===== config.mk =====
export PLATFORM = ihp-sg13g2
export DESIGN_NAME = id_ex_stage
export DESIGN_NICKNAME = d
export VERILOG_FILES = /design/src/rtl/id_ex_stage.sv
export SDC_FILE = /design/constraint.sdc
export NUM_CORES = 1
export LEC_CHECK = 0
export ABC_CLOCK_PERIOD_IN_PS = 9400
export BUFFER_PORTS_ARGS = -buffer_cell sg13g2_buf_2
export CAP_MARGIN = 20
export CELL_PAD_IN_SITES_DETAIL_PLACEMENT = 1
export CELL_PAD_IN_SITES_GLOBAL_PLACEMENT = 1
export CORE_MARGIN = 20
export CORE_UTILIZATION = 40
export CTS_CLUSTER_DIAMETER = 60
export DETAILED_ROUTE_END_ITERATION = 8
export PLACE_DENSITY_LB_ADDON = 0.25
export SLEW_MARGIN = 20
export SYNTH_ARGS = -nofsm -noshare
export SYNTH_HDL_FRONTEND = slang
export SYNTH_SLANG_ARGS = --single-unit

===== constraint.sdc =====
create_clock -name clk -period 9.4 [get_ports clk]
set_input_delay 0.47 -clock clk [delete_from_list [all_inputs] [get_ports clk]]
set_output_delay 0.47 -clock clk [all_outputs]
set_load 0.02 [all_outputs]

===== src/rtl/id_ex_stage.sv =====
// ID/EX pipeline register: captures decoded instructions, forwards EX/MEM and MEM/WB
// results into the ALU operands, and inserts bubbles on load-use hazards.
module id_ex_stage #(
  parameter int XLEN = 32,
  parameter int REGW = 5
) (
  input  logic            clk,
  input  logic            rst,
  input  logic            id_valid,
  input  logic [XLEN-1:0] id_pc,
  input  logic [REGW-1:0] id_rs1_addr,
  input  logic [REGW-1:0] id_rs2_addr,
  input  logic [XLEN-1:0] id_rs1_data,
  input  logic [XLEN-1:0] id_rs2_data,
  input  logic            id_uses_rs1,
  input  logic            id_uses_rs2,
  input  logic [XLEN-1:0] id_imm,
  input  logic            id_use_imm,
  input  logic            id_use_pc,
  input  logic [9:0]      id_alu_op,
  input  logic [REGW-1:0] id_rd,
  input  logic            id_reg_write,
  input  logic            id_mem_read,
  input  logic            flush,
  input  logic            ex_hold,
  input  logic [REGW-1:0] exm_rd,
  input  logic            exm_reg_write,
  input  logic [XLEN-1:0] exm_result,
  input  logic [REGW-1:0] wb_rd,
  input  logic            wb_reg_write,
  input  logic [XLEN-1:0] wb_data,
  output logic            stall_out,
  output logic            ex_valid,
  output logic [XLEN-1:0] alu_a,
  output logic [XLEN-1:0] alu_b,
  output logic [9:0]      alu_op,
  output logic [XLEN-1:0] ex_store_data,
  output logic [XLEN-1:0] ex_pc,
  output logic [REGW-1:0] ex_rd,
  output logic            ex_reg_write,
  output logic            ex_mem_read
);

  logic            valid_q;
  logic [XLEN-1:0] pc_q;
  logic [REGW-1:0] rs1_addr_q;
  logic [REGW-1:0] rs2_addr_q;
  logic [XLEN-1:0] rs1_data_q;
  logic [XLEN-1:0] rs2_data_q;
  logic [XLEN-1:0] imm_q;
  logic            use_imm_q;
  logic            use_pc_q;
  logic [9:0]      op_q;
  logic [REGW-1:0] rd_q;
  logic            reg_write_q;
  logic            mem_read_q;

  logic            luse;
  logic            wb_hits_rs1;
  logic            wb_hits_rs2;
  logic [XLEN-1:0] fwd_rs1;
  logic [XLEN-1:0] fwd_rs2;

  // Handshake: the decode stage may advance only in a cycle where stall_out is low;
  // ex_hold from execute freezes this register, and flush always wins over both.
  assign luse = valid_q && mem_read_q && (rd_q != '0) && id_valid &&
                ((id_uses_rs1 && (id_rs1_addr == rd_q)) ||
                 (id_uses_rs2 && (id_rs2_addr == rd_q)));

  assign stall_out = !rst && !flush && (ex_hold || luse);

  assign wb_hits_rs1 = wb_reg_write && (wb_rd != '0) && (wb_rd == rs1_addr_q);
  assign wb_hits_rs2 = wb_reg_write && (wb_rd != '0) && (wb_rd == rs2_addr_q);

  always_ff @(posedge clk or posedge rst) begin
    if (rst) begin
      valid_q     <= 1'b0;
      pc_q        <= '0;
      rs1_addr_q  <= '0;
      rs2_addr_q  <= '0;
      rs1_data_q  <= '0;
      rs2_data_q  <= '0;
      imm_q       <= '0;
      use_imm_q   <= 1'b0;
      use_pc_q    <= 1'b0;
      op_q        <= '0;
      rd_q        <= '0;
      reg_write_q <= 1'b0;
      mem_read_q  <= 1'b0;
    end else if (flush) begin
      valid_q <= 1'b0;
    end else if (ex_hold) begin
      // A producer retiring while we are frozen would otherwise be lost to forwarding.
      if (wb_hits_rs1) rs1_data_q <= wb_data;
      if (wb_hits_rs2) rs2_data_q <= wb_data;
    end else if (luse) begin
      valid_q <= 1'b0;
    end else begin
      valid_q     <= id_valid;
      pc_q        <= id_pc;
      rs1_addr_q  <= id_rs1_addr;
      rs2_addr_q  <= id_rs2_addr;
      rs1_data_q  <= id_rs1_data;
      rs2_data_q  <= id_rs2_data;
      imm_q       <= id_imm;
      use_imm_q   <= id_use_imm;
      use_pc_q    <= id_use_pc;
      op_q        <= id_alu_op;
      rd_q        <= id_rd;
      reg_write_q <= id_reg_write;
      mem_read_q  <= id_mem_read;
    end
  end

  // x0 always reads its stored value; EX/MEM is younger than MEM/WB so it wins.
  always_comb begin
    fwd_rs1 = rs1_data_q;
    if (rs1_addr_q != '0) begin
      if (exm_reg_write && (exm_rd == rs1_addr_q))    fwd_rs1 = exm_result;
      else if (wb_reg_write && (wb_rd == rs1_addr_q)) fwd_rs1 = wb_data;
    end
  end

  always_comb begin
    fwd_rs2 = rs2_data_q;
    if (rs2_addr_q != '0) begin
      if (exm_reg_write && (exm_rd == rs2_addr_q))    fwd_rs2 = exm_result;
      else if (wb_reg_write && (wb_rd == rs2_addr_q)) fwd_rs2 = wb_data;
    end
  end

  assign ex_valid      = valid_q;
  assign alu_a         = use_pc_q ? pc_q : fwd_rs1;
  assign alu_b         = use_imm_q ? imm_q : fwd_rs2;
  assign alu_op        = op_q;
  assign ex_store_data = fwd_rs2;
  assign ex_pc         = pc_q;
  assign ex_rd         = rd_q;
  assign ex_reg_write  = valid_q && reg_write_q;
  assign ex_mem_read   = valid_q && mem_read_q;

endmodule


==> key figures, run 1 <==
Outcome
  – Status: finished, violations left
  – Failing checks: fanout limit

GRT
  – Overflow after GRT: 0
  – Initial antenna violation count: 0
  – Global Route Usage Sum: 11.4%
  – Vias in the first global route: 10600
  – Largest net degree at the start of global routing: 17
  – First-pass GRT wire length: 83500 µm

Timing
  – Max-fanout violation count: 1
  – Fmax: 275 MHz
  – Final worst slack: 5.76 ns
  – Post-layout minimum cycle time: 3.64 ns
  – Final hold vios: 0
  – Slew headroom: 75.4%
  – Final period utilization: 38.7%
  – Slew @ Worst Pin: 0.617 ns
  – Unrepaired setup endpoints after global routing: no
  – Slew Limit Fails: 0
  – Fin Clk Skew: 0.00647 ns
  – Final setup fails: 0
  – Setup_tns: 0 ns

Floorplan
  – Chip Height: 254 µm
  – Die width: 254 µm
  – Tap cells: 0
  – Std-Cell Rows: 56
  – IO Pins: 387
  – Core area: 45300 µm²
  – Die area: 64700 µm²
  – Starting Density: 40.6%

Clocking
  – CTS clk-pin slew, worst paths: 0.03 ns
  – Cts hold-fix bufs: 0
  – Root buf cell: buf_8
  – Clock Sinks: 158
  – Resize count post-CTS: 0
  – H-tree levels: 5
  – Worst skew pair latency: 0.37 ns
  – CTS Buffer Depth: 3
  – Total CTS buffers: 49
  – Setup repair bufs after CTS: 0
  – CTS tree: done

Power
  – Maximum VDD drop: 1.27 mV
  – Sw frac: 24.3%
  – Internal: 1730 µW
  – Power Dens Cells: 99.4 nW/µm²
  – Comb pwr share: 21.2%
  – Clk pwr share: 32.7%
  – Seq pwr share: 46.2%
  – Sw power: 558 µW
  – P_leak: 1.39 µW

Worst setup path
  – Critical path arrival: 3.17 ns
  – Slowest library cell on the worst path: a22oi_1
  – Worst setup EP type: output port
  – Worst-path fanout max: 8
  – Setup crit start kind: register
  – Crit path cell chain: xor2_1 > nor4_2 > nand3_1 > a22oi_1 > buf_1 > buf_1 > mux2_1 > mux2_1 > buf_2
  – Worst Path Required: 8.93 ns
  – Largest stage delay on the critical path: 0.67 ns
  – Setup CP Type: register to output port

Cells and area
  – Area of the multi-input gates: 8460 µm²
  – FILL cells: 3118
  – Nets: 1812
  – Reg area: 7740 µm²
  – Layout cell share with drive strength beyond 1: 27.9%
  – Diode count: 0
  – Area Overhead vs Synth: 25.5%
  – Most frequent cells in the layout: buf_2 (386), mux2_1 (189), inv_1 (168)
  – Layout Utilization: 50.9%
  – Non-Filler Instances: 1572
  – Commonest non-fill, non-tap cell in the layout: buf_2

Route
  – Final WL: 57200 µm
  – Vias/cell: 6.25
  – Antenna-violating nets left: 0
  – DR iter-0 viols: 604
  – # DRC: 0
  – Wire length per cell: 36.4 µm
  – Drt pass-1 iters: 4
  – DR vias: 9829

Placement
  – Final HPWL DP: 46500 µm
  – Global placer's final weighted congestion: 0.595
  – Placed insts: 1521
  – DP Worst Slack: 5.77 ns
  – Port-buffer cells: 386

Logic synthesis
  – Synth Net Count: 1330
  – Register bit count reported by yosys: 158
  – Synthesis warning total: 1
  – Post-synthesis sequential area ratio: 42.1%
  – Cell Area, Synth: 18400 µm²
  – Library cells used by synthesis: 26
  – Syn avg cell area: 16.9 µm²
  – Post-Syn Instances: 1090

Hold path
  – Hold WC Path Type: input port to register

Job
  – Max_cap viols: 0
kinds of logic (layout without fill, tap and decap cells):
logic type	Yosys count	in the layout	synth area share, %
compound gates	266	266	16.0
buf+inv	252	734	11.9
simple gates	195	195	8.93
mux	189	189	18.7
flops	158	158	42.1
xor+xnor	30	30	2.37
through the flow:
stage	instance area [µm²]	hold slack (ns)	total power (µW)
finish	23100	0.288	2290
CTS	23100	0.257	2300
floorplan	18400	0.289	1360
global placement	21600	0.301	1540
global route	23100	0.246	2380
detailed placement	21600	0.306	1550
sequential cells by signal, indices dropped and copies added, names as in the netlist:
| signal | cells |
|---|---|
| alu_op | 10 |
| ex_pc | 32 |
| ex_rd | 5 |
| ex_valid | 1 |
| imm_q | 32 |
| mem_read_q | 1 |
| reg_write_q | 1 |
| rs1_addr_q | 5 |
| rs1_data_q | 32 |
| rs2_addr_q | 5 |
| rs2_data_q | 32 |
| use_imm_q | 1 |
| use_pc_q | 1 |
critical path, delay by kind of cell, from the launching register on:
family	cells	cell delay (ns)
simple gates	2	0.68
flops	1	0.22
compound gates	1	0.67
mux	2	0.36
xor+xnor	1	0.13
buf+inv	3	0.74
area by class of cell:
class                      instances  share of cell area [%]
multi-input combinational        680                    36.7
sequential                       158                    33.6
timing repair buffer             517                    19.3
clock buffer                      49                    6.52
inverter                         166                    3.92
clock inverter                     2                  0.0472
cells in the mapped netlist:
master	count	area share (%)
a21oi_1	2	0.099
nand4_1	1	0.059
o21ai_1	164	8.1
nand3_1	4	0.20
buf_1	42	1.7
or4_1	1	0.079
xor2_1	21	1.7
nor2b_1	2	0.099
nor2_1	4	0.16
buf_4	11	0.87
and3_1	2	0.14
nand2b_1	33	1.6
buf_8	6	0.77
nor3_1	34	1.7
nor4_2	3	0.36
a22oi_1	2	0.12
nor4_1	4	0.24
buf_2	15	0.74
a221oi_1	98	7.7
xnor2_1	9	0.71
and2_1	8	0.39
nand2_1	99	3.9
mux2_1	189	19
inv_1	166	4.9
dfrbpq_1	158	42
buf_16	12	3.0
power by group through the flow:
stage / logic (µW) / clock network (µW) / registers (µW)
after floorplan: 288 / 0 / 1070
after detailed placement: 484 / 0 / 1070
after CTS: 487 / 754 / 1060
final: 485 / 749 / 1060
after global placement: 474 / 0 / 1060
after global routing: 524 / 787 / 1070
per-layer routing:
metal | part of all wire, % | GRT usage, % | vias up | wire length, µm
Metal2 | 53 | 27.6 | 4765 | 30100
Metal5 | 0.058 | 0 | - | 33
Metal4 | 1.5 | 0.0335 | 2 | 838
Metal3 | 46 | 18.8 | 179 | 26300
Metal1 | - | - | 4883 | -
worst paths after layout:
| check | endpoint | from | slack, ns | depth (start not counted) |
|---|---|---|---|---|
| min reg2reg | rs1_data_q[4]$_DFFE_PP0P_ | rs1_data_q[4]$_DFFE_PP0P_ | 0.31 | 2 |
| max | alu_b[10] | rs2_addr_q[0]$_DFFE_PP0P_ | 5.76 | 9 |
| max in group asynchronous | rs1_data_q[24]$_DFFE_PP0P_ | rst | 7.52 | 8 |
| min in group asynchronous | ex_pc[0]$_DFFE_PP0P_ | rst | 0.44 | 2 |
| max reg2reg | imm_q[15]$_DFFE_PP0P_ | ex_rd[2]$_DFFE_PP0P_ | 6.69 | 12 |
| min | alu_op[4]$_DFFE_PP0P_ | id_alu_op[4] | 0.29 | 2 |
Note: power is estimated with default switching activity, not from simulation.
==> run 2, diff against run 1 <==
--- a/config.mk
+++ b/config.mk
@@ -5,13 +5,13 @@
 export SDC_FILE = /design/constraint.sdc
 export NUM_CORES = 1
 export LEC_CHECK = 0
-export ABC_CLOCK_PERIOD_IN_PS = 9400
+export ABC_CLOCK_PERIOD_IN_PS = 3000
 export BUFFER_PORTS_ARGS = -buffer_cell sg13g2_buf_2
 export CAP_MARGIN = 20
 export CELL_PAD_IN_SITES_DETAIL_PLACEMENT = 1
 export CELL_PAD_IN_SITES_GLOBAL_PLACEMENT = 1
 export CORE_MARGIN = 20
-export CORE_UTILIZATION = 40
+export CORE_UTILIZATION = 37
 export CTS_CLUSTER_DIAMETER = 60
 export DETAILED_ROUTE_END_ITERATION = 8
 export PLACE_DENSITY_LB_ADDON = 0.25
==> constraint.sdc (replaced) <==
create_clock -name clk -period 3 [get_ports clk]
set_input_delay 0.15 -clock clk [delete_from_list [all_inputs] [get_ports clk]]
set_output_delay 0.15 -clock clk [all_outputs]
set_load 0.02 [all_outputs]
==> key figures, run 2 (synthesized netlist as in run 1, its figures left out) <==
Power
  – Sw frac: 24.6% (+0.27 points)
  – Power Dens Cells: 286 nW/µm² (+190%)
  – Sw power: 1810 µW (+220%)
  – Comb pwr share: 23.2% (+2.0 points)
  – Maximum VDD drop: 8.40 mV (+560%)
  – Clk pwr share: 31.8% (-0.9 points)
  – P_leak: 1.48 µW (+6.4%)
  – Seq pwr share: 45.0% (-1.2 points)
  – Internal: 5550 µW (+220%)
  – Total Power: 7360 µW (+220%)

Floorplan
  – Tap cells: 0 (unchanged)
  – Die area: 69100 µm² (+6.8%)
  – Chip Height: 263 µm (+3.4%)
  – Core area: 48800 µm² (+7.8%)
  – Std-Cell Rows: 58 (+3.6%)
  – Die width: 263 µm (+3.4%)
  – Starting Density: 37.7% (-2.9 points)
  – IO Pins: 387 (unchanged)

Worst setup path
  – Worst-path fanout max: 8 (unchanged)
  – Worst Path Required: 2.85 ns (-6.08 ns)
  – Worst r2r path cells: 7 (-5)
  – Setup CP Type: register to output port
  – Reg2reg start: ex_rd[4]$_DFFE_PP0P_
  – Worst setup EP type: output port
  – Critical Path End: alu_b[17]
  – Critical path startpoint: rs2_addr_q[3]$_DFFE_PP0P_
  – R2r endpoint: rs2_data_q[7]$_DFFE_PP0P_
  – Setup crit start kind: register
  – Critical path arrival: 2.57 ns (-0.60 ns)
  – FF-to-FF setup slack: 0.92 ns (-5.77 ns)

Clocking
  – CTS Buffer Depth: 3 (unchanged)
  – Setup repair bufs after CTS: 0 (unchanged)
  – Cts hold-fix bufs: 155 (+155)
  – Worst skew pair latency: 0.38 ns (about the same)
  – Resize count post-CTS: 0 (unchanged)
  – Root buf cell: buf_8
  – Total CTS buffers: 49 (unchanged)
  – H-tree levels: 5 (unchanged)
  – CTS tree: done
  – CTS clk-pin slew, worst paths: 0.03 ns (about the same)
  – Clock Sinks: 158 (unchanged)

Outcome
  – Status: finished, violations left
  – Failing checks: fanout limit

Timing
  – Setup_tns: 0 ns (unchanged)
  – Fmax: 367 MHz
  – Final period utilization: 90.7%
  – Post-layout minimum cycle time: 2.72 ns
  – Final hold vios: 0 (unchanged)
  – Slew @ Worst Pin: 0.898 ns (+0.281 ns)
  – Hold WS: 0.0201 ns (-0.268 ns)
  – Slew headroom: 64.2% (-11 points)
  – Fin Clk Skew: 0.00575 ns (-0.000722 ns)
  – Unrepaired setup endpoints after global routing: no
  – Max-fanout violation count: 1 (unchanged)
  – Slew Limit Fails: 0 (unchanged)
  – Final setup fails: 0 (unchanged)

Placement
  – Final HPWL DP: 49300 µm (+6.0%)
  – Port-buffer cells: 386 (unchanged)
  – Global placer's final weighted congestion: 0.604 (+1.5%)

Cells and area
  – Area Overhead vs Synth: 40.2%
  – Reg area: 7740 µm² (unchanged)
  – Most frequent cells in the layout: buf_2 (399), mux2_1 (189), inv_1 (167)
  – Diode count: 0 (unchanged)
  – Area of the multi-input gates: 8460 µm² (unchanged)
  – Layout cell share with drive strength beyond 1: 26.1% (-1.8 points)
  – Nets: 1985 (+9.5%)
  – Commonest non-fill, non-tap cell in the layout: buf_2
  – FILL cells: 3281 (+5.2%)

Route
  – Drt pass-1 iters: 4 (unchanged)
  – Final WL: 64100 µm (+12%)
  – DR vias: 10700 (+9.2%)
  – Wire length per cell: 36.7 µm (+0.99%)
  – Antenna-violating nets left: 0 (unchanged)
  – # DRC: 0 (unchanged)
  – Vias/cell: 6.15 (-1.6%)
  – DR iter-0 viols: 578 (-4.3%)

Hold path
  – Hold WC Path Type: input port to register

GRT
  – Global Route Usage Sum: 11.9% (+0.50 points)
  – Largest net degree at the start of global routing: 17 (unchanged)
  – Initial antenna violation count: 0 (unchanged)
  – First-pass GRT wire length: 92100 µm (+10%)
  – Vias in the first global route: 11400 (+7.3%)
  – Overflow after GRT: 0 (unchanged)

Job
  – Max_cap viols: 0 (unchanged)
## run 2: changes by cell type in the layout (fill, tap and decap cells not counted)
cell           delta
buf_4             +2
inv_2             +1
dlygate4sd3_1   +155
buf_1             +2
buf_8             +1
inv_1             -1
buf_2            +13
## run 2: worst max-delay path, stage by stage (launching register included)
cell and delay, ns:
dfrbpq_1 0.23, xor2_1 0.18, nor4_2 0.08, nand3_1 0.05
buf_1 0.24, buf_1 0.24, buf_1 0.26, buf_1 0.31
mux2_1 0.23, mux2_1 0.15, mux2_1 0.13, buf_2 0.10
## run 2: per-stage QoR
| step | instance area, µm² | setup slack (ns) | util, % | cells |
|---|---|---|---|---|
| 3_5_place_dp | 21700 | 0.703 | 44.5 | 1539 |
| 2_1_floorplan | 18400 | 1.27 | - | 1090 |
| 6_report | 25800 | 0.278 | 52.8 | 1745 |
| 5_1_grt | 25800 | 0.122 | 52.8 | 1745 |
| 3_3_place_gp | 21700 | 0.827 | 44.5 | 1539 |
| 4_1_cts | 25800 | 0.281 | 52.8 | 1745 |
## run 2: layout make-up
type	count	area share [%]
clock buffer	49	5.83
clock inverter	2	0.0422
inverter	166	3.51
multi-input combinational	680	32.8
sequential	158	30.0
timing repair buffer	690	27.8
## run 2: how the worst min path moves through the flow
stage / startpoint / to / slack [ns] / cells after the start
floorplan: id_rs1_data[21] / rs1_data_q[21]$_DFFE_PP0P_ / 0.27 / 2
global placement: rs1_data_q[1]$_DFFE_PP0P_ / rs1_data_q[1]$_DFFE_PP0P_ / 0.30 / 2
finish: id_rs1_data[13] / rs1_data_q[13]$_DFFE_PP0P_ / 0.02 / 3
detailed placement: rs1_data_q[1]$_DFFE_PP0P_ / rs1_data_q[1]$_DFFE_PP0P_ / 0.31 / 2
CTS: id_rs1_data[13] / rs1_data_q[13]$_DFFE_PP0P_ / 0.01 / 3
global route: id_rs1_data[13] / rs1_data_q[13]$_DFFE_PP0P_ / 0.008 / 3
## run 2: power by group through the flow
stage               Combinational [µW]  Sequential [µW]  Clock, µW
floorplan                          903             3330          0
global placement                  1520             3320          0
detailed placement                1550             3330          0
CTS                               1690             3310       2370
global route                      1830             3340       2470
finish                            1710             3310       2350
## run 2: metal layers
| layer | global-route usage, % | vias to the layer above | wire, µm |
|---|---|---|---|
| Metal5 | 0 | - | 25 |
| Metal4 | 0.302 | 4 | 2120 |
| Metal3 | 18.5 | 293 | 28100 |
| Metal2 | 30.0 | 5199 | 33900 |
| Metal1 | - | 5237 | - |
